This run uses the IHP SG13G2 PDK with a modified .lib file. The gates' delay, capacitance and power values were changed, so the results differ from those of the original IHP SG13G2. The other PDK files (.lef, .gds, wire RC) are unchanged.

## src/rtl/mips_fetch_pkg.sv

```systemverilog
// Shared types and constants for the MIPS instruction-fetch stage.
package mips_fetch_pkg;

  typedef enum logic [1:0] {
    ISSUE = 2'd0,
    WAIT  = 2'd1,
    HOLD  = 2'd2,
    DROP  = 2'd3
  } fetch_state_t;

  localparam logic [31:0] NOP_INSTR_DEFAULT = 32'h0000_0000;
  localparam logic [31:0] RESET_PC_DEFAULT  = 32'h0000_0000;
  localparam logic [31:0] PC_INC            = 32'd4;

endpackage

```

## src/rtl/fetch_skid_buf.sv

```systemverilog
// One-entry instruction/PC+4 buffer, used when a response lands while decode is stalled.
module fetch_skid_buf (
  input  logic        clk,
  input  logic        rst_n,
  input  logic        load,
  input  logic        clear,
  input  logic [31:0] new_instr,
  input  logic [31:0] new_pc4,
  output logic [31:0] instr,
  output logic [31:0] pc4,
  output logic        valid
);

  always_ff @(posedge clk or negedge rst_n) begin
    if (!rst_n) begin
      instr <= 32'h0;
      pc4   <= 32'h0;
      valid <= 1'b0;
    end else if (clear) begin
      valid <= 1'b0;
    end else if (load) begin
      instr <= new_instr;
      pc4   <= new_pc4;
      valid <= 1'b1;
    end
  end

endmodule

```

## src/rtl/fetch_unit.sv

```systemverilog
// IF stage + IF/ID register with a single-outstanding imem handshake.
// Define MIPS_FETCH_DELAY_SLOT_EN for branch-delay-slot semantics instead of flushing.
module fetch_unit
  import mips_fetch_pkg::*;
#(
  parameter logic [31:0] RESET_PC  = RESET_PC_DEFAULT,
  parameter logic [31:0] NOP_INSTR = NOP_INSTR_DEFAULT
) (
  input  logic         clk,
  input  logic         rst_n,
  input  logic         StallF,
  input  logic         StallD,
  input  logic         PCSrcD,
  input  logic [31:0]  PCBranchD,
  output logic         imem_req,
  output logic [31:0]  imem_addr,
  input  logic         imem_ready,
  input  logic         imem_rvalid,
  input  logic [31:0]  imem_rdata,
  output logic [31:0]  PCF,
  output logic [31:0]  InstrD,
  output logic [31:0]  PCPlus4D,
  output logic         ValidD,
  output fetch_state_t fetch_state
);

`ifdef MIPS_FETCH_DELAY_SLOT_EN
  localparam bit SLOT_EN = 1'b1;
`else
  localparam bit SLOT_EN = 1'b0;
`endif

  // Handshake: imem_req/imem_addr form one valid/ready pair; once raised, the
  // request and its address hold until the cycle imem_ready is seen high.
  fetch_state_t state_q, state_d;
  logic [31:0]  pc_d, req_pc_q, req_pc_d, redir_pc_q, redir_pc_d;
  logic         redir_pend_q, redir_pend_d, req_held_q;
  logic         accept, redirect;
  logic         buf_load, buf_clear, buf_valid;
  logic [31:0]  buf_instr, buf_pc4;
  logic         ifid_valid_d;
  logic [31:0]  ifid_instr_d, ifid_pc4_d;

  assign imem_req    = rst_n && (state_q == ISSUE) && (!StallF || req_held_q);
  assign imem_addr   = PCF;
  assign accept      = imem_req && imem_ready;
  assign redirect    = PCSrcD && !StallD;
  assign fetch_state = state_q;

  fetch_skid_buf u_skid (
    .clk       (clk),
    .rst_n     (rst_n),
    .load      (buf_load),
    .clear     (buf_clear),
    .new_instr (imem_rdata),
    .new_pc4   (req_pc_q + PC_INC),
    .instr     (buf_instr),
    .pc4       (buf_pc4),
    .valid     (buf_valid)
  );

  always_comb begin
    state_d      = state_q;
    pc_d         = PCF;
    req_pc_d     = req_pc_q;
    redir_pend_d = redir_pend_q;
    redir_pc_d   = redir_pc_q;
    buf_load     = 1'b0;
    buf_clear    = 1'b0;
    ifid_valid_d = 1'b0;
    ifid_instr_d = NOP_INSTR;
    ifid_pc4_d   = PCPlus4D;
    unique case (state_q)
      ISSUE: begin
        if (accept) begin
          req_pc_d     = PCF;
          redir_pend_d = 1'b0;
          if (redirect) begin
            pc_d    = PCBranchD;
            state_d = SLOT_EN ? WAIT : DROP;
          end else if (redir_pend_q) begin
            pc_d    = redir_pc_q;
            state_d = SLOT_EN ? WAIT : DROP;
          end else begin
            pc_d    = PCF + PC_INC;
            state_d = WAIT;
          end
        end else if (redirect) begin
          // A raised request must keep its address, so the target waits for accept.
          if (imem_req || SLOT_EN) begin
            redir_pend_d = 1'b1;
            redir_pc_d   = PCBranchD;
          end else begin
            pc_d         = PCBranchD;
            redir_pend_d = 1'b0;
          end
        end
      end
      WAIT: begin
        if (redirect && !SLOT_EN) begin
          pc_d    = PCBranchD;
          state_d = imem_rvalid ? ISSUE : DROP;
        end else begin
          if (redirect) pc_d = PCBranchD;
          if (imem_rvalid) begin
            if (!StallD) begin
              ifid_valid_d = 1'b1;
              ifid_instr_d = imem_rdata;
              ifid_pc4_d   = req_pc_q + PC_INC;
              state_d      = ISSUE;
            end else begin
              buf_load = 1'b1;
              state_d  = HOLD;
            end
          end
        end
      end
      HOLD: begin
        if (redirect && !SLOT_EN) begin
          pc_d      = PCBranchD;
          buf_clear = 1'b1;
          state_d   = ISSUE;
        end else if (!StallD) begin
          if (redirect) pc_d = PCBranchD;
          ifid_valid_d = buf_valid;
          ifid_instr_d = buf_valid ? buf_instr : NOP_INSTR;
          ifid_pc4_d   = buf_valid ? buf_pc4 : PCPlus4D;
          buf_clear    = 1'b1;
          state_d      = ISSUE;
        end
      end
      DROP: begin
        if (redirect) pc_d = PCBranchD;
        if (imem_rvalid) state_d = ISSUE;
      end
      default: state_d = ISSUE;
    endcase
  end

  always_ff @(posedge clk or negedge rst_n) begin
    if (!rst_n) begin
      state_q      <= ISSUE;
      PCF          <= RESET_PC;
      req_pc_q     <= RESET_PC;
      redir_pend_q <= 1'b0;
      redir_pc_q   <= 32'h0;
      req_held_q   <= 1'b0;
    end else begin
      state_q      <= state_d;
      PCF          <= pc_d;
      req_pc_q     <= req_pc_d;
      redir_pend_q <= redir_pend_d;
      redir_pc_q   <= redir_pc_d;
      req_held_q   <= imem_req && !imem_ready;
    end
  end

  always_ff @(posedge clk or negedge rst_n) begin
    if (!rst_n) begin
      InstrD   <= NOP_INSTR;
      PCPlus4D <= 32'h0;
      ValidD   <= 1'b0;
    end else if (!StallD) begin
      InstrD   <= ifid_instr_d;
      PCPlus4D <= ifid_pc4_d;
      ValidD   <= ifid_valid_d;
    end
  end

endmodule

```

## config.mk

```make
export PLATFORM = ihp-sg13g2
export DESIGN_NAME = fetch_unit
export DESIGN_NICKNAME = d
export VERILOG_FILES = /design/src/rtl/mips_fetch_pkg.sv /design/src/rtl/fetch_skid_buf.sv /design/src/rtl/fetch_unit.sv
export SDC_FILE = /design/constraint.sdc
export NUM_CORES = 1
export LEC_CHECK = 0
export ABC_AREA = 1
export BUFFER_PORTS_ARGS = -buffer_cell sg13g2_buf_2
export CAP_MARGIN = 20
export CORE_MARGIN = 17
export CORE_UTILIZATION = 40
export CTS_CLUSTER_DIAMETER = 50
export DETAILED_ROUTE_END_ITERATION = 16
export LIB_FILES = /design/modified/sg13g2_stdcell_typ_1p20V_25C.lib
export PLACE_DENSITY = 0.67
export REMOVE_ABC_BUFFERS = 1
export SLEW_MARGIN = 10
export SYNTH_ARGS = -nofsm -noshare
export SYNTH_HDL_FRONTEND = slang
export SYNTH_HIERARCHICAL = 1
export SYNTH_SLANG_ARGS = --single-unit
```

## constraint.sdc

```tcl
create_clock -name clk -period 2.35 [get_ports clk]
set_input_delay 0.47 -clock clk [delete_from_list [all_inputs] [get_ports clk]]
set_output_delay 0.47 -clock clk [all_outputs]
set_load 0.005 [all_outputs]
```

## ihp-sg13g2_excerpts/config.mk

```make
# Some lines of ihp-sg13g2/config.mk
# A value set with ?= is a default, which the design's own settings replace.
export DONT_USE_CELLS += \
sg13g2_lgcp_1 \
sg13g2_sighold \
sg13g2_slgcp_1 \
sg13g2_dfrbp_2
export IO_PLACER_V ?= Metal2
export IO_PLACER_H ?= Metal3
export MIN_ROUTING_LAYER    ?= Metal2
export MAX_ROUTING_LAYER    ?= Metal5
```

## ihp-sg13g2_excerpts/tech.lef

```lef
# Some lines of ihp-sg13g2/lef/sg13g2_tech.lef
LAYER Metal1
  TYPE ROUTING ;
  DIRECTION HORIZONTAL ;
  PITCH 0.42 ;
  WIDTH 0.16 ;
END Metal1
LAYER Metal2
  TYPE ROUTING ;
  DIRECTION VERTICAL ;
  PITCH 0.48 ;
  WIDTH 0.20 ;
END Metal2
LAYER Metal3
  TYPE ROUTING ;
  DIRECTION HORIZONTAL ;
  PITCH 0.42 ;
  WIDTH 0.20 ;
END Metal3
LAYER Metal4
  TYPE ROUTING ;
  DIRECTION VERTICAL ;
  PITCH 0.48 ;
  WIDTH 0.20 ;
END Metal4
LAYER Metal5
  TYPE ROUTING ;
  DIRECTION HORIZONTAL ;
  PITCH 0.42 ;
  WIDTH 0.20 ;
END Metal5
# Some lines of ihp-sg13g2/lef/sg13g2_stdcell.lef
SITE CoreSite
  CLASS CORE ;
  SIZE 0.48 BY 3.78 ;
END CoreSite
```

## ihp-sg13g2_excerpts/setRC.tcl

```tcl
# Some lines of ihp-sg13g2/setRC.tcl
# Resistance in kohm and capacitance in pF, per um of wire. Final timing uses extracted values instead.
set_layer_rc -layer Metal2 -resistance 2.53519E-03 -capacitance 1.69121E-04
set_layer_rc -layer Metal3 -resistance 1.54329E-03 -capacitance 1.82832E-04
set_layer_rc -layer Metal4 -resistance 6.31424E-04 -capacitance 1.66454E-04
set_layer_rc -layer Metal5 -resistance 6.84051E-04 -capacitance 8.57431E-05
set_wire_rc -signal -resistance 2.07259E-03 -capacitance 1.73072E-04
set_wire_rc -clock -resistance 2.48603E-03 -capacitance 1.44812E-04
```

## ihp-sg13g2_excerpts/modified/cells.lib

```liberty
/* Modified .lib (not the original IHP SG13G2 values) */
/* An excerpt, not the whole library; the values are the modified ones that the flow read. It holds,
   for a selection of cell families, the type with the most instances after synthesis of run 1. It
   also covers part of the worst setup path after layout of run 1. Some of that path's arcs have
   their delay table, with only the index points near the path's slews and loads. Further tables are
   examples, with their first few index points only. Other cells, attributes and tables are omitted.
   */
/* /design/modified/sg13g2_stdcell_typ_1p20V_25C.lib (modified) */
library (sg13g2_stdcell_typ_1p20V_25C) {
  delay_model : table_lookup;
  capacitive_load_unit (1,pf);
  leakage_power_unit : "1pW";
  time_unit : "1ns";
  voltage_unit : "1V";
  input_threshold_pct_fall : 50;
  input_threshold_pct_rise : 50;
  nom_voltage : 1.2;
  output_threshold_pct_fall : 50;
  output_threshold_pct_rise : 50;
  slew_lower_threshold_pct_fall : 20;
  slew_lower_threshold_pct_rise : 20;
  slew_upper_threshold_pct_fall : 80;
  slew_upper_threshold_pct_rise : 80;
  power_lut_template (POWER_7x7ds1) {
    variable_1 : input_transition_time;
    variable_2 : total_output_net_capacitance;
  }
  lu_table_template (TIMING_DELAY_7x7ds1) {
    variable_1 : input_net_transition;
    variable_2 : total_output_net_capacitance;
  }
  power_lut_template (passive_POWER_7x1ds1) {
    variable_1 : input_transition_time;
  }
  cell (sg13g2_a21oi_1) {
    area : 9.072;
    cell_leakage_power : 157.978;
    pin (Y) {
      direction : "output";
      function : "!((A1*A2)+B1)";
      max_capacitance : 0.3;
      internal_power () {
        related_pin : "B1";
        rise_power (POWER_7x7ds1) {
          index_1 ("0.0186, 0.0966");
          index_2 ("0.001, 0.0234, 0.039");
          values ( \
            "0.00368198, 0.00441662, 0.00434885", \
            "0.00358439, 0.00400802, 0.00408687" \
          );
        }
      }
    }
    pin (A1) {
      direction : "input";
      capacitance : 0.0030742;
      rise_capacitance : 0.00304564;
      fall_capacitance : 0.00310276;
    }
    pin (A2) {
      direction : "input";
      capacitance : 0.00311048;
      rise_capacitance : 0.00315774;
      fall_capacitance : 0.00306322;
    }
    pin (B1) {
      direction : "input";
      capacitance : 0.00293586;
      rise_capacitance : 0.00300778;
      fall_capacitance : 0.00286395;
    }
  }
  cell (sg13g2_a21oi_2) {
    area : 14.5152;
    pin (Y) {
      direction : "output";
      function : "!((A1*A2)+B1)";
      max_capacitance : 0.6;
      timing () {
        related_pin : "A1";
        timing_sense : negative_unate;
        timing_type : combinational;
        cell_fall (TIMING_DELAY_7x7ds1) {
          index_1 ("0.0186, 0.0966, 0.174");
          index_2 ("0.001, 0.0468");
          values ( \
            "0.0295975, 0.109576", \
            "0.0522536, 0.144041", \
            "0.0661455, 0.174241" \
          );
        }
      }
    }
    pin (A1) {
      direction : "input";
      capacitance : 0.0059293;
      rise_capacitance : 0.00587327;
      fall_capacitance : 0.00598532;
    }
    pin (A2) {
      direction : "input";
      capacitance : 0.00620189;
      rise_capacitance : 0.00629479;
      fall_capacitance : 0.00610898;
    }
    pin (B1) {
      direction : "input";
      capacitance : 0.00575291;
      rise_capacitance : 0.00589728;
      fall_capacitance : 0.00560853;
    }
  }
  cell (sg13g2_and3_1) {
    area : 12.7008;
    cell_leakage_power : 288.924;
    pin (X) {
      direction : "output";
      function : "(A*B*C)";
      max_capacitance : 0.3;
      timing () {
        related_pin : "A";
        timing_sense : positive_unate;
        timing_type : combinational;
        cell_rise (TIMING_DELAY_7x7ds1) {
          index_1 ("0.0186, 0.0966");
          index_2 ("0.001, 0.0234");
          values ( \
            "0.0907994, 0.167163", \
            "0.122917, 0.199796" \
          );
        }
      }
    }
    pin (A) {
      direction : "input";
      capacitance : 0.00210465;
      rise_capacitance : 0.00209874;
      fall_capacitance : 0.00211055;
    }
    pin (B) {
      direction : "input";
      capacitance : 0.00208696;
      rise_capacitance : 0.00212192;
      fall_capacitance : 0.002052;
    }
    pin (C) {
      direction : "input";
      capacitance : 0.00209366;
      rise_capacitance : 0.00213859;
      fall_capacitance : 0.00204873;
    }
  }
  cell (sg13g2_buf_1) {
    area : 7.2576;
    cell_leakage_power : 242.697;
    pin (X) {
      direction : "output";
      function : "A";
      max_capacitance : 0.3;
      timing () {
        related_pin : "A";
        timing_sense : positive_unate;
        timing_type : combinational;
        cell_rise (TIMING_DELAY_7x7ds1) {
          index_1 ("0.0186, 0.0966, 0.174");
          index_2 ("0.001, 0.0234, 0.039");
          values ( \
            "0.0412517, 0.0957114, 0.13188", \
            "0.0688687, 0.123859, 0.160086", \
            "0.086144, 0.141747, 0.177905" \
          );
        }
      }
    }
    pin (A) {
      direction : "input";
      capacitance : 0.00217285;
      rise_capacitance : 0.00220102;
      fall_capacitance : 0.00214469;
    }
  }
  cell (sg13g2_dfrbpq_1) {
    area : 48.9888;
    cell_leakage_power : 1143.56;
    pin (Q) {
      direction : "output";
      function : "IQ";
      max_capacitance : 0.3;
      timing () {
        related_pin : "CLK";
        timing_sense : non_unate;
        timing_type : rising_edge;
        cell_rise (TIMING_DELAY_7x7ds1) {
          index_1 ("0.0186, 0.0966, 0.174");
          index_2 ("0.0234, 0.039, 0.0648, 0.108");
          values ( \
            "0.13958, 0.166869, 0.212147, 0.287459", \
            "0.163612, 0.190974, 0.236027, 0.311388", \
            "0.179707, 0.207063, 0.252108, 0.327446" \
          );
        }
      }
    }
    pin (CLK) {
      direction : "input";
      capacitance : 0.00340671;
      rise_capacitance : 0.0036523;
      fall_capacitance : 0.00312018;
      internal_power () {
        rise_power (passive_POWER_7x1ds1) {
          index_1 ("0.0186, 0.0966");
          values ( \
            "0.0161283, 0.0155643" \
          );
        }
      }
    }
    pin (D) {
      direction : "input";
      capacitance : 0.00174613;
      rise_capacitance : 0.00173372;
      fall_capacitance : 0.00175856;
    }
    pin (RESET_B) {
      direction : "input";
      capacitance : 0.00625659;
      rise_capacitance : 0.00626881;
      fall_capacitance : 0.00624641;
    }
    ff (IQ,IQN) {
      clear : "RESET_B'";
      clocked_on : "CLK";
      next_state : "D";
    }
  }
  cell (sg13g2_inv_1) {
    area : 5.4432;
    cell_leakage_power : 68.6735;
    pin (Y) {
      direction : "output";
      function : "!(A)";
      max_capacitance : 0.3;
      timing () {
        related_pin : "A";
        timing_sense : negative_unate;
        timing_type : combinational;
        cell_rise (TIMING_DELAY_7x7ds1) {
          index_1 ("0.0186, 0.0966, 0.174");
          index_2 ("0.001, 0.0234, 0.039");
          values ( \
            "0.0146009, 0.0602768, 0.0909773", \
            "0.0282817, 0.0904391, 0.122363", \
            "0.0351161, 0.114331, 0.149978" \
          );
        }
      }
    }
    pin (A) {
      direction : "input";
      capacitance : 0.00240866;
      rise_capacitance : 0.00245213;
      fall_capacitance : 0.0023652;
    }
  }
  cell (sg13g2_mux2_1) {
    area : 18.144;
    cell_leakage_power : 317.777;
    pin (X) {
      direction : "output";
      function : "(!S*A0)+(S*A1)";
      max_capacitance : 0.3;
      timing () {
        related_pin : "A0";
        timing_sense : positive_unate;
        timing_type : combinational;
        cell_rise (TIMING_DELAY_7x7ds1) {
          index_1 ("0.0186, 0.0966");
          index_2 ("0.001, 0.0234, 0.039");
          values ( \
            "0.0730967, 0.138437, 0.179507", \
            "0.105955, 0.171603, 0.212762" \
          );
        }
      }
    }
    pin (A0) {
      direction : "input";
      capacitance : 0.00330885;
      rise_capacitance : 0.00335938;
      fall_capacitance : 0.00325832;
    }
    pin (A1) {
      direction : "input";
      capacitance : 0.00343269;
      rise_capacitance : 0.00348301;
      fall_capacitance : 0.00338236;
    }
    pin (S) {
      direction : "input";
      capacitance : 0.00600987;
      rise_capacitance : 0.00606494;
      fall_capacitance : 0.0059548;
    }
  }
  cell (sg13g2_nand2_1) {
    area : 7.2576;
    cell_leakage_power : 126.743;
    pin (Y) {
      direction : "output";
      function : "!(A*B)";
      max_capacitance : 0.3;
    }
    pin (A) {
      direction : "input";
      capacitance : 0.00303023;
      rise_capacitance : 0.00307402;
      fall_capacitance : 0.00298643;
    }
    pin (B) {
      direction : "input";
      capacitance : 0.00312703;
      rise_capacitance : 0.00325083;
      fall_capacitance : 0.00300321;
    }
  }
  cell (sg13g2_nand2_2) {
    area : 10.8864;
    pin (Y) {
      direction : "output";
      function : "!(A*B)";
      max_capacitance : 0.6;
      timing () {
        related_pin : "A";
        timing_sense : negative_unate;
        timing_type : combinational;
        cell_fall (TIMING_DELAY_7x7ds1) {
          index_1 ("0.0966, 0.174");
          index_2 ("0.001, 0.0468");
          values ( \
            "0.0364982, 0.127414", \
            "0.0453446, 0.154382" \
          );
        }
      }
    }
    pin (A) {
      direction : "input";
      capacitance : 0.0058712;
      rise_capacitance : 0.00596843;
      fall_capacitance : 0.00577398;
    }
    pin (B) {
      direction : "input";
      capacitance : 0.00599879;
      rise_capacitance : 0.00624993;
      fall_capacitance : 0.00574765;
    }
  }
  cell (sg13g2_nor2_1) {
    area : 7.2576;
    cell_leakage_power : 151.75;
    pin (Y) {
      direction : "output";
      function : "!(A+B)";
      max_capacitance : 0.3;
      internal_power () {
        related_pin : "B";
        rise_power (POWER_7x7ds1) {
          index_1 ("0.0186, 0.0966");
          index_2 ("0.001, 0.0234, 0.039");
          values ( \
            "0.00246908, 0.0029309, 0.00293367", \
            "0.00237688, 0.00265092, 0.00269018" \
          );
        }
      }
    }
    pin (A) {
      direction : "input";
      capacitance : 0.00273661;
      rise_capacitance : 0.00271096;
      fall_capacitance : 0.00276226;
    }
    pin (B) {
      direction : "input";
      capacitance : 0.00262715;
      rise_capacitance : 0.00269349;
      fall_capacitance : 0.00256081;
    }
  }
  cell (sg13g2_nor3_2) {
    area : 16.3296;
    pin (Y) {
      direction : "output";
      function : "!(A+B+C)";
      max_capacitance : 0.6;
      timing () {
        related_pin : "C";
        timing_sense : negative_unate;
        timing_type : combinational;
        cell_rise (TIMING_DELAY_7x7ds1) {
          index_1 ("0.0186, 0.0966, 0.174, 0.3294");
          index_2 ("0.001, 0.0468, 0.078");
          values ( \
            "0.0333345, 0.182539, 0.281346", \
            "0.0500597, 0.203644, 0.302968", \
            "0.0603296, 0.225683, 0.324966", \
            "0.0744394, 0.268422, 0.370717" \
          );
        }
      }
    }
    pin (A) {
      direction : "input";
      capacitance : 0.00518372;
      rise_capacitance : 0.00512452;
      fall_capacitance : 0.00524292;
    }
    pin (B) {
      direction : "input";
      capacitance : 0.00517662;
      rise_capacitance : 0.00517513;
      fall_capacitance : 0.0051781;
    }
    pin (C) {
      direction : "input";
      capacitance : 0.00501466;
      rise_capacitance : 0.00516884;
      fall_capacitance : 0.00486049;
    }
  }
  cell (sg13g2_o21ai_1) {
    area : 9.072;
    cell_leakage_power : 248.214;
    pin (Y) {
      direction : "output";
      function : "!((A1+A2)*B1)";
      max_capacitance : 0.3;
      timing () {
        related_pin : "A1";
        timing_sense : negative_unate;
        timing_type : combinational;
        cell_rise (TIMING_DELAY_7x7ds1) {
          index_1 ("0.0186, 0.0966, 0.174");
          index_2 ("0.001, 0.0234");
          values ( \
            "0.0581521, 0.194555", \
            "0.082953, 0.222748", \
            "0.0990791, 0.246876" \
          );
        }
      }
    }
    pin (A1) {
      direction : "input";
      capacitance : 0.00394471;
      rise_capacitance : 0.00405309;
      fall_capacitance : 0.00383634;
    }
    pin (A2) {
      direction : "input";
      capacitance : 0.0039085;
      rise_capacitance : 0.00412722;
      fall_capacitance : 0.00368978;
    }
    pin (B1) {
      direction : "input";
      capacitance : 0.00375527;
      rise_capacitance : 0.00386056;
      fall_capacitance : 0.00364998;
    }
  }
  cell (sg13g2_xnor2_1) {
    area : 14.5152;
    cell_leakage_power : 253.197;
    pin (Y) {
      direction : "output";
      function : "!(A^B)";
      max_capacitance : 0.3;
      timing () {
        related_pin : "B";
        timing_sense : non_unate;
        timing_type : combinational;
        cell_rise (TIMING_DELAY_7x7ds1) {
          index_1 ("0.0186, 0.0966, 0.174");
          index_2 ("0.001, 0.0234");
          values ( \
            "0.028284, 0.108126", \
            "0.0452635, 0.129734", \
            "0.0559123, 0.150298" \
          );
        }
      }
    }
    pin (A) {
      direction : "input";
      capacitance : 0.00697102;
      rise_capacitance : 0.00701218;
      fall_capacitance : 0.00692986;
    }
    pin (B) {
      direction : "input";
      capacitance : 0.0063095;
      rise_capacitance : 0.00633592;
      fall_capacitance : 0.00628309;
    }
  }
}
```

# results with the modified .lib
; After elaboration in Yosys (flattened, before gate mapping)
; Cells that the tools add are included.
[totals]
ff_bits = 230
in_bits = 71
output_inout_bits = 132
wordCells = 96
[op_classes]
addsub = 2
n_bitwise = 3
muxes = 44
eq_ne = 14
n_reduce_logical = 21
[ops]
columns = cell, count
row1 = $mux W32, 14
row2 = $pmux W32 S2, 3
row3 = $add A32 B3 Y32 const B, 2
row4 = $mux W2, 10
row5 = $mux W1, 15
row6 = $ne A3 B3 Y1 const B, 4
row7 = $ne A2 B2 Y1 const B, 5
row8 = $pmux W2 S4, 1
row9 = $reduce_and A4 Y1, 2
row10 = $reduce_and A2 Y1, 3
row11 = $reduce_and A6 Y1, 1
row12 = $reduce_bool A2 Y1, 3
row13 = $logic_and A1 B1 Y1, 5
row14 = $eq A2 B2 Y1 const B, 2
row15 = $ne A2 B1 Y1 const B, 2
row16 = $logic_not A1 Y1, 3
row17 = $not A1 Y1, 3
row18 = $reduce_and A3 Y1, 1
row19 = $reduce_or A3 Y1, 1
row20 = $eq A2 B1 Y1 const B, 1
row21 = $logic_not A2 Y1, 1
row22 = $pmux W1 S2, 1
row23 = $logic_or A1 B1 Y1, 1

; Longest topological paths before layout
; Gate-level depths: netlist of run 1.
[depth]
word_depth = 7
depth_mapped = 23
mapped_depth_nobuf = 22

; Cells and area by module
; The synthesis of run 1 kept the hierarchy.
[modules_own_cells]
columns = module, seq_area_each_um2, instances, cells_per_inst, area_each_um2
row1 = fetch_unit, 8083.2, 1, 994, 15398.2
row2 = fetch_skid_buf, 3184.3, 1, 346, 5566.6

; Worst setup path before layout of run 1
; No wires, ideal clock.
[synth_path]
kind = reg2reg
startpoint = reg req_pc_q[2]
endpoint = reg u_skid.pc4[30]
setup_time_ps = 74
n_path_buf = 1
path_slack_ps = 575
stages_incl_launch_ff = 24
arrival_ps = 1701
synth_period_minus_slack_ps = 1775
path_cell_list = dfrbpq_1 > nand2_1 > nor2_1 > nand2_1 > nor2_2 > nand3_1 > nor3_2 > nand3_1 > buf_2 > nor4_1 > nand2_1 > nor2_1 > nand3_1 > nor3_1 > nand2_1 > nor2_1 > nand2_1 > nor3_1 > nand3_1 > nor2_1 > xnor2_1 > inv_1 > nor3_1 > nor2_1
[synth_between]
elab_chain_len = 1
[synth_rtl]
columns = element, line
row1 = "start, declared", fetch_unit.sv:36  ; logic [31:0] pc_d, req_pc_q, req_pc_d, redir_pc_q, redir_pc_d;
row2 = "start signal, assigned", fetch_unit.sv:151  ; req_pc_q <= req_pc_d;
row3 = $add A32 B3 Y32, fetch_unit.sv:56  ; .new_pc4 (req_pc_q + PC_INC),
row4 = "end signal, assigned", fetch_skid_buf.sv:23  ; pc4 <= new_pc4;
row5 = "end, declared", fetch_skid_buf.sv:10  ; output logic [31:0] pc4,
; No other way between the ends.
; A chain may end at the register's enable or synchronous reset.

; Worst setup path after layout of run 1
[layout_path]
startpoint = reg PCF[2]
endpoint = reg PCF[30]
[layout_between]
elab_chain_len = 5
[layout_rtl]
columns = element, line
row1 = "start, declared", fetch_unit.sv:20  ; output logic [31:0] PCF,
row2 = "start signal, assigned", fetch_unit.sv:150  ; PCF <= pc_d;
row3 = $add A32 B3 Y32, fetch_unit.sv:85  ; pc_d = PCF + PC_INC;
row4 = $mux W32, fetch_unit.sv:81  ; end else if (redir_pend_q) begin
row5 = $mux W32, fetch_unit.sv:78  ; if (redirect) begin
row6 = $mux W32, fetch_unit.sv:75  ; if (accept) begin
row7 = $pmux W32 S2, fetch_unit.sv:73  ; unique case (state_q)
; No other way between the ends.

; Use of the excerpt's cells after synthesis of run 1
[synth_cell_usage]
columns = cell_type, count, total_area_um2
row1 = dfrbpq_1, 230, 11267.4
row2 = nor2_1, 194, 1408.0
row3 = inv_1, 164, 892.7
row4 = a21oi_1, 134, 1215.6
row5 = buf_1, 89, 645.9
row6 = o21ai_1, 84, 762.0
row7 = nand2_1, 81, 587.9
row8 = xnor2_1, 40, 580.6
row9 = mux2_1, 18, 326.6
row10 = nor3_2, 8, 130.6
row11 = a21oi_2, 1, 14.5
row12 = and3_1, 1, 12.7
row13 = nand2_2, 1, 10.9
row14 = other types (18), 295, 3109.3
row15 = all cells, 1340, 20964.8

; Cell delays on the worst setup path of the routed design of run 1
; Loads are pin plus wire capacitance. Wire resistance can move a delay away from a plain table lookup.
[layout_launch]
kind = reg2reg
launch_clock_arrival_ns = 0.2350
[layout_arcs]
columns = cell_type, arc, edges, input_wire_delay_ns, input_transition_ns, fanout, load_cap_pF, cell_delay_ns
row1 = dfrbpq_1, CLK -> Q, rise -> rise, 0.0000, 0.0222, 8, 0.0446, 0.1774
row2 = nand2_2, A -> Y, rise -> fall, 0.0005, 0.1170, 2, 0.0106, 0.0589
row3 = nor3_2, C -> Y, fall -> rise, 0.0001, 0.0433, 4, 0.0180, 0.0943
row4 = nand4_1, A -> Y, rise -> fall, 0.0002, 0.1037, 4, 0.0202, 0.1841
row5 = nor3_2, C -> Y, fall -> rise, 0.0002, 0.1878, 3, 0.0198, 0.1303
row6 = nand3_1, A -> Y, rise -> fall, 0.0002, 0.1234, 4, 0.0225, 0.1674
row7 = nor3_2, C -> Y, fall -> rise, 0.0001, 0.1593, 2, 0.0084, 0.0847
row8 = nand3_1, A -> Y, rise -> fall, 0.0000, 0.0762, 4, 0.0238, 0.1572
row9 = nor3_2, C -> Y, fall -> rise, 0.0004, 0.1598, 2, 0.0071, 0.0800
row10 = nand3_1, A -> Y, rise -> fall, 0.0000, 0.0712, 4, 0.0254, 0.1626
row11 = nor3_2, C -> Y, fall -> rise, 0.0002, 0.1690, 3, 0.0126, 0.1011
row12 = nand3_1, A -> Y, rise -> fall, 0.0002, 0.0928, 4, 0.0169, 0.1296
row13 = nor3_2, C -> Y, fall -> rise, 0.0001, 0.1229, 3, 0.0142, 0.0990
row14 = nand3_1, A -> Y, rise -> fall, 0.0002, 0.0950, 3, 0.0159, 0.1250
row15 = nor2_1, B -> Y, fall -> rise, 0.0001, 0.1168, 1, 0.0068, 0.0724
row16 = xnor2_1, B -> Y, rise -> rise, 0.0000, 0.0626, 1, 0.0086, 0.0658
row17 = a21oi_2, A1 -> Y, rise -> fall, 0.0001, 0.0612, 1, 0.0086, 0.0563
row18 = nor2b_2, A -> Y, fall -> rise, 0.0001, 0.0476, 1, 0.0046, 0.0356
row19 = nor2_1, B -> Y, rise -> fall, 0.0000, 0.0300, 1, 0.0021, 0.0200
[layout_capture]
arrival_ns = 2.2396
required_time_ns = 2.5153
path_slack_ns = 0.2756

# results with the modified .lib
==> metrics.yaml, run 1 <==
fill_cells: 3033
gp_congestion: 0.5142
yosys.area_share.simple_pct: 18.48
avgSynthCellArea_um2: 15.65
dp_hpwl_um: 32570
clk_path_buf_depth: 3
drcViolationCount: 0
timing.setup.tns_ps: 0
fanout_violations: 0
nNetsFinal: 1695
routed_via_density: 5.780
cp_common_cell: "sg13g2_nor3_2"
timing.critical_path.arrival_ps: 2240
worst_slew_margin_rel_pct: 90.40
number_of_standard_cells_after_synthesis: 1340
timing.critical_path.slowest_stage_cell: "sg13g2_dfrbpq_1"
timing.critical_path.required_ps: 2520
drt.antenna.violating_nets: 0
timing.reg2reg.worst_path_depth: 18
synth_comb_area_leader: "simple AND/OR/NAND/NOR gates"
leakage_nw: 2880
rsz0062_at_grt: "false"
avgRoutedWirePerCell_um: 24.94
ys_warn_count: 4
fp.dieArea_um2: 69140
setup_viol: 0
maximum_achievable_frequency_mhz: 482.1
synth_xor_xnor_area_share_pct: 2.839
clock_latency_ps: 240
r2r_start: "PCF[2]$_DFFE_PN0P_"
final_hold_viol_count: 0
dp.cells: 1572
buffer_ports.inserted: 202
vias: 9532
worst_slew_pin_slew_ps: 240.6
clk_root_buffer_cell: "sg13g2_buf_8"
diodes: 0
post_synth_top_area_share_pct: 53.74
startpoint: "PCF[2]$_DFFE_PN0P_"
share_of_cell_area_taken_by_muxes_after_synthesis_pct: 1.558
netlist_top_cells_area: "sg13g2_dfrbpq_1 54%, sg13g2_nor2_1 6.7%, sg13g2_a21oi_1 5.8%"
grt_first_pass_wirelength_um: 64220
tritoncts: "built"
total_power_divided_by_cell_area_nw_per_um2: 864.8
boundary_pin_count: 203
timing.critical_path.to: "PCF[30]$_DFFE_PN0P_"
worst-path-max-fanout: 8
r2r_setup_slack_ps: 280
die_width_um: 263.0
grt_overflow: 0
synth_top_flop_cell: "sg13g2_dfrbpq_1"
outcome: "finished, final reports clean"
synth_compound_gate_area_share_pct: 13.52
peakVddDrop_mv: 13.82
r2r_end: "PCF[30]$_DFFE_PN0P_"
yosys_register_bits: 230
detail_route.first_pass.iterations: 4
synth_area_leader_cell: "sg13g2_dfrbpq_1"
antenna_found_initial: 0
route.final.wire_length_um: 41130
final_layout_size_suffix_gt1_share_pct: 18.13
core_region_area_um2: 51820
cp-end-kind: "flop"
tritoncts.num_buffers: 46
critical_path.startpoint_type: "flop"
finalCriticalPeriod_ps: 2074
starting_utilization_of_the_core_area_pct: 40.46
hp-class: "flop to flop"
final_cells: 1649
synth_area_um2: 20970
seq_area_frac_synth_pct: 53.74
core_rows: 60
grt.total_usage_pct: 7.737
fin_skew_ps: 7.891
number_of_global_route_vias_before_repair: 9824
critical_path_class: "flop to flop"
drtIter0Drc: 527
critical_path.cell_chain: "nand2_2 -> nor3_2 -> nand4_1 -> nor3_2 -> nand3_1 -> nor3_2 -> nand3_1 -> nor3_2 -> nand3_1 -> nor3_2 -> nand3_1 -> nor3_2 -> nand3_1 -> nor2_1 -> xnor2_1 -> a21oi_2 -> nor2b_2 -> nor2_1"
syn2layout_area_growth_pct: 20.34
cts_max_level: 3
ctsHoldBuffers: 0
maxCapViolations: 0
largest_net_degree_at_the_start_of_global_routing: 9
yosys.cell_types.count: 31
share_of_the_clock_period_used_by_the_worst_path_pct: 88.27
critical-path-max-stage-delay_ps: 180
finalMaxSlewViolations: 0
post_cts_clock_slew_at_the_launch_and_capture_registers_of_the_worst_setup_and_hold_paths_ps: 20
clock_sink_count: 230
number_of_well_tap_cells_placed: 0
overall_power_after_layout_mw: 21.82
die_h_um: 263.0
registers in the layout (all words and copies together) (netlist names), 2 cells and up:
register,count
PCF,32
u_skid/pc4,32
req_pc_q,32
u_skid/instr,32
fetch_state,2
PCPlus4D,32
InstrD,32
redir_pc_q,32
worst max-delay path: cells and delay by family, from the launching register on:
kind | cells | cell delay, ps
simple gates | 16 | 1690
xor+xnor | 1 | 70
compound gates | 1 | 60
flops | 1 | 180
where the power goes:
group	switching, mW	internal, mW
clock	1.44	5.15
sequential	0.665	10.7
combinational	1.79	2.03
layer usage:
layer,routed length [um],GRT usage (%),share of wire [%]
Metal2,21640,19.20,53
Metal5,22,0,0.053
Metal4,986,0,2.4
Metal3,18490,12.42,45
synthesized netlist by cell type (all sizes together), types with 23 or more instances:
| cell | instances |
|---|---|
| a22oi | 63 |
| inv | 168 |
| o21ai | 84 |
| nand2 | 82 |
| nand3 | 23 |
| xnor2 | 40 |
| nor2 | 196 |
| nor2b | 77 |
| nor3 | 83 |
| a21oi | 135 |
| dfrbpq | 230 |
| buf | 117 |
cells in the final DEF (no fill, tap or decap):
cell type,synthesis,final
sg13g2_nor3_1,75,75
sg13g2_buf_16,0,41
sg13g2_nand2b_1,6,6
sg13g2_nor2b_2,4,4
sg13g2_xnor2_1,40,40
sg13g2_and3_1,1,1
sg13g2_dfrbpq_1,230,230
sg13g2_inv_1,164,164
sg13g2_buf_4,14,9
sg13g2_mux2_1,18,18
sg13g2_nand2_1,81,81
sg13g2_o21ai_1,84,84
sg13g2_buf_1,89,148
sg13g2_nand4_1,1,1
sg13g2_buf_2,3,204
sg13g2_a21oi_1,134,134
sg13g2_nor4_2,0,1
sg13g2_inv_2,1,1
sg13g2_buf_8,11,15
sg13g2_xor2_1,1,1
sg13g2_a21oi_2,1,1
sg13g2_a21o_1,9,9
sg13g2_inv_4,3,9
sg13g2_a221oi_1,3,3
sg13g2_a22oi_1,63,63
sg13g2_nor2b_1,73,73
sg13g2_inv_8,0,3
sg13g2_nand2_2,1,1
sg13g2_nand3_1,23,23
sg13g2_nor4_1,2,1
sg13g2_nand3b_1,1,1
sg13g2_nor2_1,194,194
sg13g2_nor3_2,8,8
sg13g2_nor2_2,2,2
metrics by stage:
stage               util (%)  hold slack [ps]  setup WS [ps]  instance area (um2)
floorplan                  -            176.4         -331.3                19830
detailed placement     43.87            187.5          199.3                22730
finish                 48.69            190.0          275.6                25230
CTS                    48.60            192.4          173.1                25180
global route           48.69            199.3          23.31                25230
global placement       43.87            185.3          312.1                22730
worst min path at each step:
| stage | slack, ps | from | to | cells past startpoint |
|---|---|---|---|---|
| after floorplan | 180 | redir_pc_q[12]$_DFFE_PN0P_ | redir_pc_q[12]$_DFFE_PN0P_ | 2 |
| after global placement | 190 | u_skid/valid$_DFFE_PN0P_ | u_skid/valid$_DFFE_PN0P_ | 2 |
| after detailed placement | 190 | PCPlus4D[30]$_DFFE_PN0P_ | PCPlus4D[30]$_DFFE_PN0P_ | 2 |
| after CTS | 190 | PCPlus4D[30]$_DFFE_PN0P_ | PCPlus4D[30]$_DFFE_PN0P_ | 2 |
| after global routing | 200 | redir_pc_q[25]$_DFFE_PN0P_ | redir_pc_q[25]$_DFFE_PN0P_ | 2 |
| final | 190 | PCPlus4D[28]$_DFFE_PN0P_ | PCPlus4D[28]$_DFFE_PN0P_ | 2 |
timing repair:
action,in CTS,in global routing
setup buffers,0,4
gates resized for setup,0,1
hold endpoints to repair,0,0
setup endpoints to repair,0,6
cells by family after synthesis:
group	count (synthesis)
and+or+nand+nor	472
AOI/OAI and AO/OA	294
buffers and inverters	285
DFF	230
xor gates and xnor gates	41
muxes	18
cell type report:
cell class / instances / area (um2) / share of cell area (%)
sequential: 230 / 11270 / 44.66
clock buffer: 64 / 2330 / 9.233
inverter: 168 / 932.6 / 3.696
multi-input combinational: 825 / 7642 / 30.29
timing repair buffer: 353 / 2939 / 11.65
clock inverter: 9 / 119.8 / 0.4746
(Power assumes the default switching activity.)
==> inputs of run 2 (changes only) <==
Settings changed: PLACE_DENSITY 0.67 to 0.73.
Clock period 2.35 ns to 2.5 ns, I/O delays scaled along.
# results with the modified .lib
==> run 2 against run 1 <==
  * Combinational power down 5%
  * Non-clock buffer count down 4
  * Clock power shrank 9.4%
  * Global-route usage increased by 0.24 points
  * Critical path depth increased by 1
  * Maximum frequency is 4.3% lower
  * Wire length up 3.7%
  * Register-to-register slack better by 60 ps
  * Core utilization shrank 0.27 points
  * Setup slack better by 56 ps
  * Clock skew decreased by 2.7 ps
  * First-iteration DRC count up 13%
  * Critical endpoint is now PCF[31]$_DFFE_PN0P_
==> metrics.yaml, run 2 (synthesized netlist as in run 1, its figures left out) <==
outcome: "finished, final reports clean"
critical_path.startpoint_type: "flop"
ctsHoldBuffers: 0  # unchanged
fin_skew_ps: 5.150  # -2.741 ps
largest_net_degree_at_the_start_of_global_routing: 9  # unchanged
globalRoutemetal3Util_pct: 12.40  # -0.015 points
drt.antenna.violating_nets: 0  # unchanged
fp.dieArea_um2: 69140  # unchanged
clk_path_buf_depth: 3  # unchanged
clk_root_buffer_cell: "sg13g2_buf_8"
starting_utilization_of_the_core_area_pct: 40.46  # unchanged
cp_top_family: "simple AND/OR/NAND/NOR gates"
vias: 9697  # +1.7%
maximum_achievable_frequency_mhz: 461.2  # -4.3%
timing.critical_path.arrival_ps: 2330  # +90 ps
cts_post_setup_buffers_inserted: 0  # unchanged
routed_via_density: 5.906  # +2.2%
finalMaxSlewViolations: 0  # unchanged
post_cts_clock_slew_at_the_launch_and_capture_registers_of_the_worst_setup_and_hold_paths_ps: 20  # about the same
worst-path-max-fanout: 8  # unchanged
fanout_violations: 0  # unchanged
clock_latency_ps: 240  # about the same
core_region_area_um2: 51820  # unchanged
ff_latch_area_um2: 11270  # unchanged
share_of_the_clock_period_used_by_the_worst_path_pct: 86.73  # -1.5 points
setup_ws_post_layout_ps: 331.9  # +56.25 ps
fill_cells: 3010  # -0.76%
number_of_global_route_vias_before_repair: 9809  # -0.15%
hp-class: "flop to flop"
timing.critical_path.slowest_stage_cell: "sg13g2_nand4_1"
gr_metal2_demand_resource_pct: 20.16  # +0.96 points
worst_slew_pin_slew_ps: 292.4  # +51.83 ps
total_power_divided_by_cell_area_nw_per_um2: 810.0  # -6.3%
mostFrequentLayoutCells: "230 x sg13g2_dfrbpq_1, 202 x sg13g2_buf_2, 194 x sg13g2_nor2_1"
final_cells: 1642  # -0.42%
tritoncts.num_buffers: 45  # -2.2%
antenna_found_initial: 0  # unchanged
dp.cells: 1572  # unchanged
worst_hold_stages: 2  # unchanged
timing.critical_path.required_ps: 2660  # +140 ps
timing.reg2reg.worst_path_depth: 19  # +1
timing.hold.ws_ps: 190.9  # +0.8480 ps
nNetsFinal: 1690  # -0.29%
syn2layout_area_growth_pct: 19.66
diodes: 0  # unchanged
gp_congestion: 0.5281  # +2.7%
route.final.wire_length_um: 42660  # +3.7%
layout_commonest_cell: "sg13g2_dfrbpq_1"
boundary_pin_count: 203  # unchanged
finalCriticalPeriod_ps: 2168  # +93.75 ps
setup_viol: 0  # unchanged
preCtsSetupSlack_ps: 390.6  # +191.3 ps
cp-end-kind: "flop"
die_h_um: 263.0  # unchanged
worst_slew_margin_rel_pct: 88.34  # -2.1 points
die_width_um: 263.0  # unchanged
grt.total_usage_pct: 7.978  # +0.24 points
grt_overflow: 0  # unchanged
rsz0062_at_grt: "false"
core_rows: 60  # unchanged
drtIter0Drc: 597  # +13%
drcViolationCount: 0  # unchanged
final_layout_size_suffix_gt1_share_pct: 17.78  # -0.35 points
globalRoute.busiestLayer: "Metal2"
grt_first_pass_wirelength_um: 65780  # +2.4%
worstSetupPathDepth: 19  # +1
critical_path.cell_chain: "nand2_2 -> nor3_2 -> nand4_1 -> nor3_2 -> nand3_1 -> nor3_2 -> nand3_1 -> nor3_2 -> nand3_1 -> nor3_2 -> nand3_1 -> nor3_2 -> nand3_1 -> nor3_2 -> xnor2_1 -> nor2b_1 -> nor2b_2 -> nor2b_2 -> nor2b_2"
peakVddDrop_mv: 17.64  # +28%
tritoncts: "built"
ctsResizeCount: 0  # unchanged
global_route_track_usage_on_metal4_pct: 0.1495  # +0.15 points
critical-path-max-stage-delay_ps: 200  # +20 ps
detail_route.first_pass.iterations: 6  # +2
number_of_well_tap_cells_placed: 0  # unchanged
maxCapViolations: 0  # unchanged
avgRoutedWirePerCell_um: 25.98  # +4.1%
clock_sink_count: 230  # unchanged
cts_max_level: 3  # unchanged
buffer_ports.inserted: 202  # unchanged
multi_input_area_um2: 7631  # -0.14%
leakage_nw: 2900  # +0.70%
cp_common_cell: "sg13g2_nor3_2"
final_hold_viol_count: 0  # unchanged
critical_path_class: "flop to flop"
dp_hpwl_um: 33920  # +4.1%
cp.buffers_inverters: 0  # unchanged
## run 2: cell count changes in the layout (fill, tap and decap cells not counted), sizes merged
cell,change
buf,-6
inv,-1
## run 2: cell type report
class,instances,area share (%)
clock buffer,62,8.938
inverter,168,3.717
timing repair buffer,349,11.56
sequential,230,44.91
clock inverter,8,0.4628
multi-input combinational,825,30.42
## run 2: final timing paths
check	from	to	slack (ps)
setup / recovery	PCF[2]$_DFFE_PN0P_	PCF[31]$_DFFE_PN0P_	330
hold / removal	redir_pc_q[23]$_DFFE_PN0P_	redir_pc_q[23]$_DFFE_PN0P_	190
setup reg to reg	PCF[2]$_DFFE_PN0P_	PCF[31]$_DFFE_PN0P_	330
hold reg to reg	redir_pc_q[23]$_DFFE_PN0P_	redir_pc_q[23]$_DFFE_PN0P_	190
max in group asynchronous	rst_n	u_skid/instr[9]$_DFFE_PN0P_	1030
min in group asynchronous	rst_n	InstrD[31]$_DFFE_PN0N_	610
## run 2: power breakdown
| part | switching [mW] | internal, mW |
|---|---|---|
| combinational | 1.71 | 1.92 |
| clock | 1.32 | 4.65 |
| sequential | 0.626 | 10.1 |
## run 2: layer usage
layer	wire length, um	share of wire, %	up-vias
Metal2	22540	53	4355
Metal4	1492	3.5	0
Metal3	18620	44	236
Metal1	-	-	5106
Metal5	0	0	-
## run 2: per-stage QoR
step	total power [mW]	setup TNS [ps]	cell area (um2)	utilization, %
finish	20.32	0	25090	48.42
global route	21.04	0	25090	48.42
floorplan	12.62	-5474	19830	-
CTS	20.42	0	25090	48.42
global placement	14.31	0	22730	43.87
detailed placement	14.42	0	22730	43.87
## run 2: tightest hold or removal path, cell delays in order, from the launching register on
cell,delay (ps)
sg13g2_dfrbpq_1,110
sg13g2_nand2_1,30
sg13g2_o21ai_1,30
==> inputs of run 3 (changes only) <==
Settings changed: CORE_UTILIZATION 40 to 61, PLACE_DENSITY 0.73 to 0.95.
Clock period 2.5 ns to 2.73 ns, I/O delays scaled along.
# results with the modified .lib
==> run 3 against run 2 <==
  * Wire length decreased by 0.10%
  * Final cell count decreased by 0.30%
  * First-iteration DRC count increased by 18%
  * Hold slack about the same
  * Via count increased by 5.3%
  * Clock power decreased by 8.0%
  * Combinational power decreased by 7.4%
  * Flip-flop and latch count unchanged
  * Die area decreased by 30%
  * Clock skew about the same
  * Setup slack improved by 120 ps
  * Critical path type unchanged
  * Largest cell class unchanged
==> metrics.yaml, run 3 (synthesized netlist as in run 1, its figures left out) <==
clk_path_buf_depth: 3  # unchanged
boundary_pin_count: 203  # unchanged
tritoncts: "built"
grt.total_usage_pct: 11.60  # +3.6 points
mostFrequentLayoutCells: "230 x sg13g2_dfrbpq_1, 203 x sg13g2_buf_2, 194 x sg13g2_nor2_1"
finalMaxSlewViolations: 0  # unchanged
fin_skew_ps: 5.160  # +0.01006 ps
worst_hold_launch: "PCPlus4D[30]$_DFFE_PN0P_"
setup_ws_post_layout_ps: 456.1  # +124.3 ps
setup_viol: 0  # unchanged
route.final.wire_length_um: 42620  # -0.10%
startpoint: "req_pc_q[2]$_DFFE_PN0P_"
final_area_um2: 25070  # about the same
fp.dieArea_um2: 48140  # -30%
drt.antenna.violating_nets: 0  # unchanged
clockPowerShare_pct: 29.4  # about the same
routed_via_density: 6.238  # +5.6%
cts_post_setup_buffers_inserted: 0  # unchanged
pwr-share-seq_pct: 52.6  # about the same
dp_hpwl_um: 32540  # -4.1%
r2r_setup_slack_ps: 460  # +120 ps
drtIter0Drc: 707  # +18%
metal2Wirelength_um: 21900  # -2.8%
worst_slew_pin_slew_ps: 248.5  # -43.89 ps
tritoncts.num_buffers: 43  # -4.4%
final_hold_viol_count: 0  # unchanged
rsz0062_at_grt: "false"
ctsResizeCount: 0  # unchanged
timing.setup.tns_ps: 0  # unchanged
vias: 10211  # +5.3%
die_width_um: 219.4  # -17%
drcViolationCount: 0  # unchanged
maximum_achievable_frequency_mhz: 439.8  # -4.6%
critical_path.startpoint_type: "flop"
overall_power_after_layout_mw: 18.71  # -8.0%
die_h_um: 219.4  # -17%
layout_commonest_cell: "sg13g2_dfrbpq_1"
leakage_nw: 1292  # -55%
final_layout_size_suffix_gt1_share_pct: 17.59  # -0.19 points
diodes: 0  # unchanged
antenna_found_initial: 0  # unchanged
metal4RoutedLength_um: 2697  # +81%
cp-end-kind: "flop"
maxCapViolations: 0  # unchanged
fanout_violations: 0  # unchanged
grt_first_pass_wirelength_um: 66870  # +1.7%
timing.critical_path.arrival_ps: 2440  # +110 ps
syn2layout_area_growth_pct: 19.58  # about the same
r2r_start: "req_pc_q[2]$_DFFE_PN0P_"
power.share.combinational_pct: 18.0  # about the same
share_of_the_clock_period_used_by_the_worst_path_pct: 83.29  # -3.4 points
largest_net_degree_at_the_start_of_global_routing: 9  # unchanged
finalCriticalPeriod_ps: 2274  # +105.7 ps
avgRoutedWirePerCell_um: 26.03  # +0.20%
total_power_divided_by_cell_area_nw_per_um2: 746.1  # -7.9%
core_region_area_um2: 33530  # -35%
proportion_of_total_power_due_to_net_switching_pct: 18.22  # +0.20 points
number_of_well_tap_cells_placed: 0  # unchanged
clock_sink_count: 230  # unchanged
metal3_layer_wire_length_in_the_routed_design_um: 18010  # -3.3%
outcome: "finished, final reports clean"
power_report.internal_total_mw: 15.30  # -8.2%
timing.critical_path.required_ps: 2890  # +230 ps
cts_max_level: 3  # unchanged
number_of_global_route_vias_before_repair: 10047  # +2.4%
critical_path_class: "flop to flop"
worst-path-max-fanout: 5  # -3
net-switching-power_mw: 3.407  # -6.9%
detail_route.first_pass.iterations: 4  # -2
gp_congestion: 0.5625  # +6.5%
clock_latency_ps: 240  # about the same
detailed_place.area_um2: 22730  # about the same
grt_overflow: 0  # unchanged
starting_utilization_of_the_core_area_pct: 62.53  # +22 points
nNetsFinal: 1688  # -0.12%
buffer_ports.inserted: 202  # unchanged
preCtsSetupSlack_ps: 651.3  # +260.7 ps
clk_root_buffer_cell: "sg13g2_buf_8"
ctsHoldBuffers: 0  # unchanged
worst_slew_margin_rel_pct: 90.09  # +1.8 points
hp-class: "flop to flop"
core_rows: 48  # -20%
peakVddDrop_mv: 9.733  # -45%
post_cts_clock_slew_at_the_launch_and_capture_registers_of_the_worst_setup_and_hold_paths_ps: 20  # about the same
run 3: changes by cell type in the layout (fill, tap and decap cells not counted):
cell | before | now
sg13g2_buf_16 | 40 | 42
sg13g2_buf_1 | 147 | 146
sg13g2_buf_2 | 202 | 203
sg13g2_buf_4 | 10 | 5
sg13g2_inv_8 | 4 | 2
run 3: path summary, 6_finish.rpt:
check	to	depth (start not counted)
min in group asynchronous	redir_pc_q[12]$_DFFE_PN0P_	1
hold reg to reg	PCPlus4D[30]$_DFFE_PN0P_	2
setup / recovery	u_skid/pc4[30]$_DFFE_PN0P_	22
hold / removal	PCPlus4D[30]$_DFFE_PN0P_	2
setup reg to reg	u_skid/pc4[30]$_DFFE_PN0P_	22
max in group asynchronous	u_skid/instr[5]$_DFFE_PN0P_	7
run 3: power groups by stage:
stage / clock network [mW] / logic (mW) / registers (mW)
after detailed placement: 0 / 3.30 / 9.87
after floorplan: 0 / 1.83 / 9.73
after global placement: 0 / 3.18 / 9.81
final: 5.49 / 3.36 / 9.85
after CTS: 5.52 / 3.36 / 9.85
after global routing: 5.63 / 3.68 / 9.95
run 3: stage by stage:
step                hold WS [ps]  std cells  util [%]
global route               200.7       1637     74.78
global placement           184.9       1572     67.80
floorplan                  176.4       1223         -
finish                     190.5       1637     74.78
CTS                        191.6       1637     74.78
detailed placement         187.7       1572     67.80
run 3: metal layers:
metal	share of wire, %	global-route usage, %
Metal2	51	30.24
Metal3	42	17.15
Metal4	6.3	0.4932
Metal5	0.019	0
run 3: final cells by class:
cell class                      instances  area, um2
Sequential cell                       230      11270
Fill cell                            1324       8457
Multi-Input combinational cell        825       7631
Timing Repair Buffer                  349       2901
Clock buffer                           59       2261
Inverter                              168      932.6
Clock inverter                          6      79.83
run 3: worst max-delay path, cell delays in order (launching register included):
cell             delay [ps]
sg13g2_dfrbpq_1         140
sg13g2_nand2_1           70
sg13g2_nor2_1            80
sg13g2_nand2_1           90
sg13g2_nor2_2            70
sg13g2_nand3_1          150
sg13g2_nor3_2           120
sg13g2_nand3_1          160
sg13g2_nor4_1           160
sg13g2_nand2_1           60
sg13g2_nor2_1            90
sg13g2_nand3_1          110
sg13g2_nor3_1           150
sg13g2_nand2_1           90
sg13g2_nor2_1            90
sg13g2_nand2_1           60
sg13g2_nor3_1            70
sg13g2_nand3_1          110
sg13g2_nor2_1            80
sg13g2_xnor2_1           60
sg13g2_inv_1             30
sg13g2_nor3_1           110
sg13g2_nor2_1            50
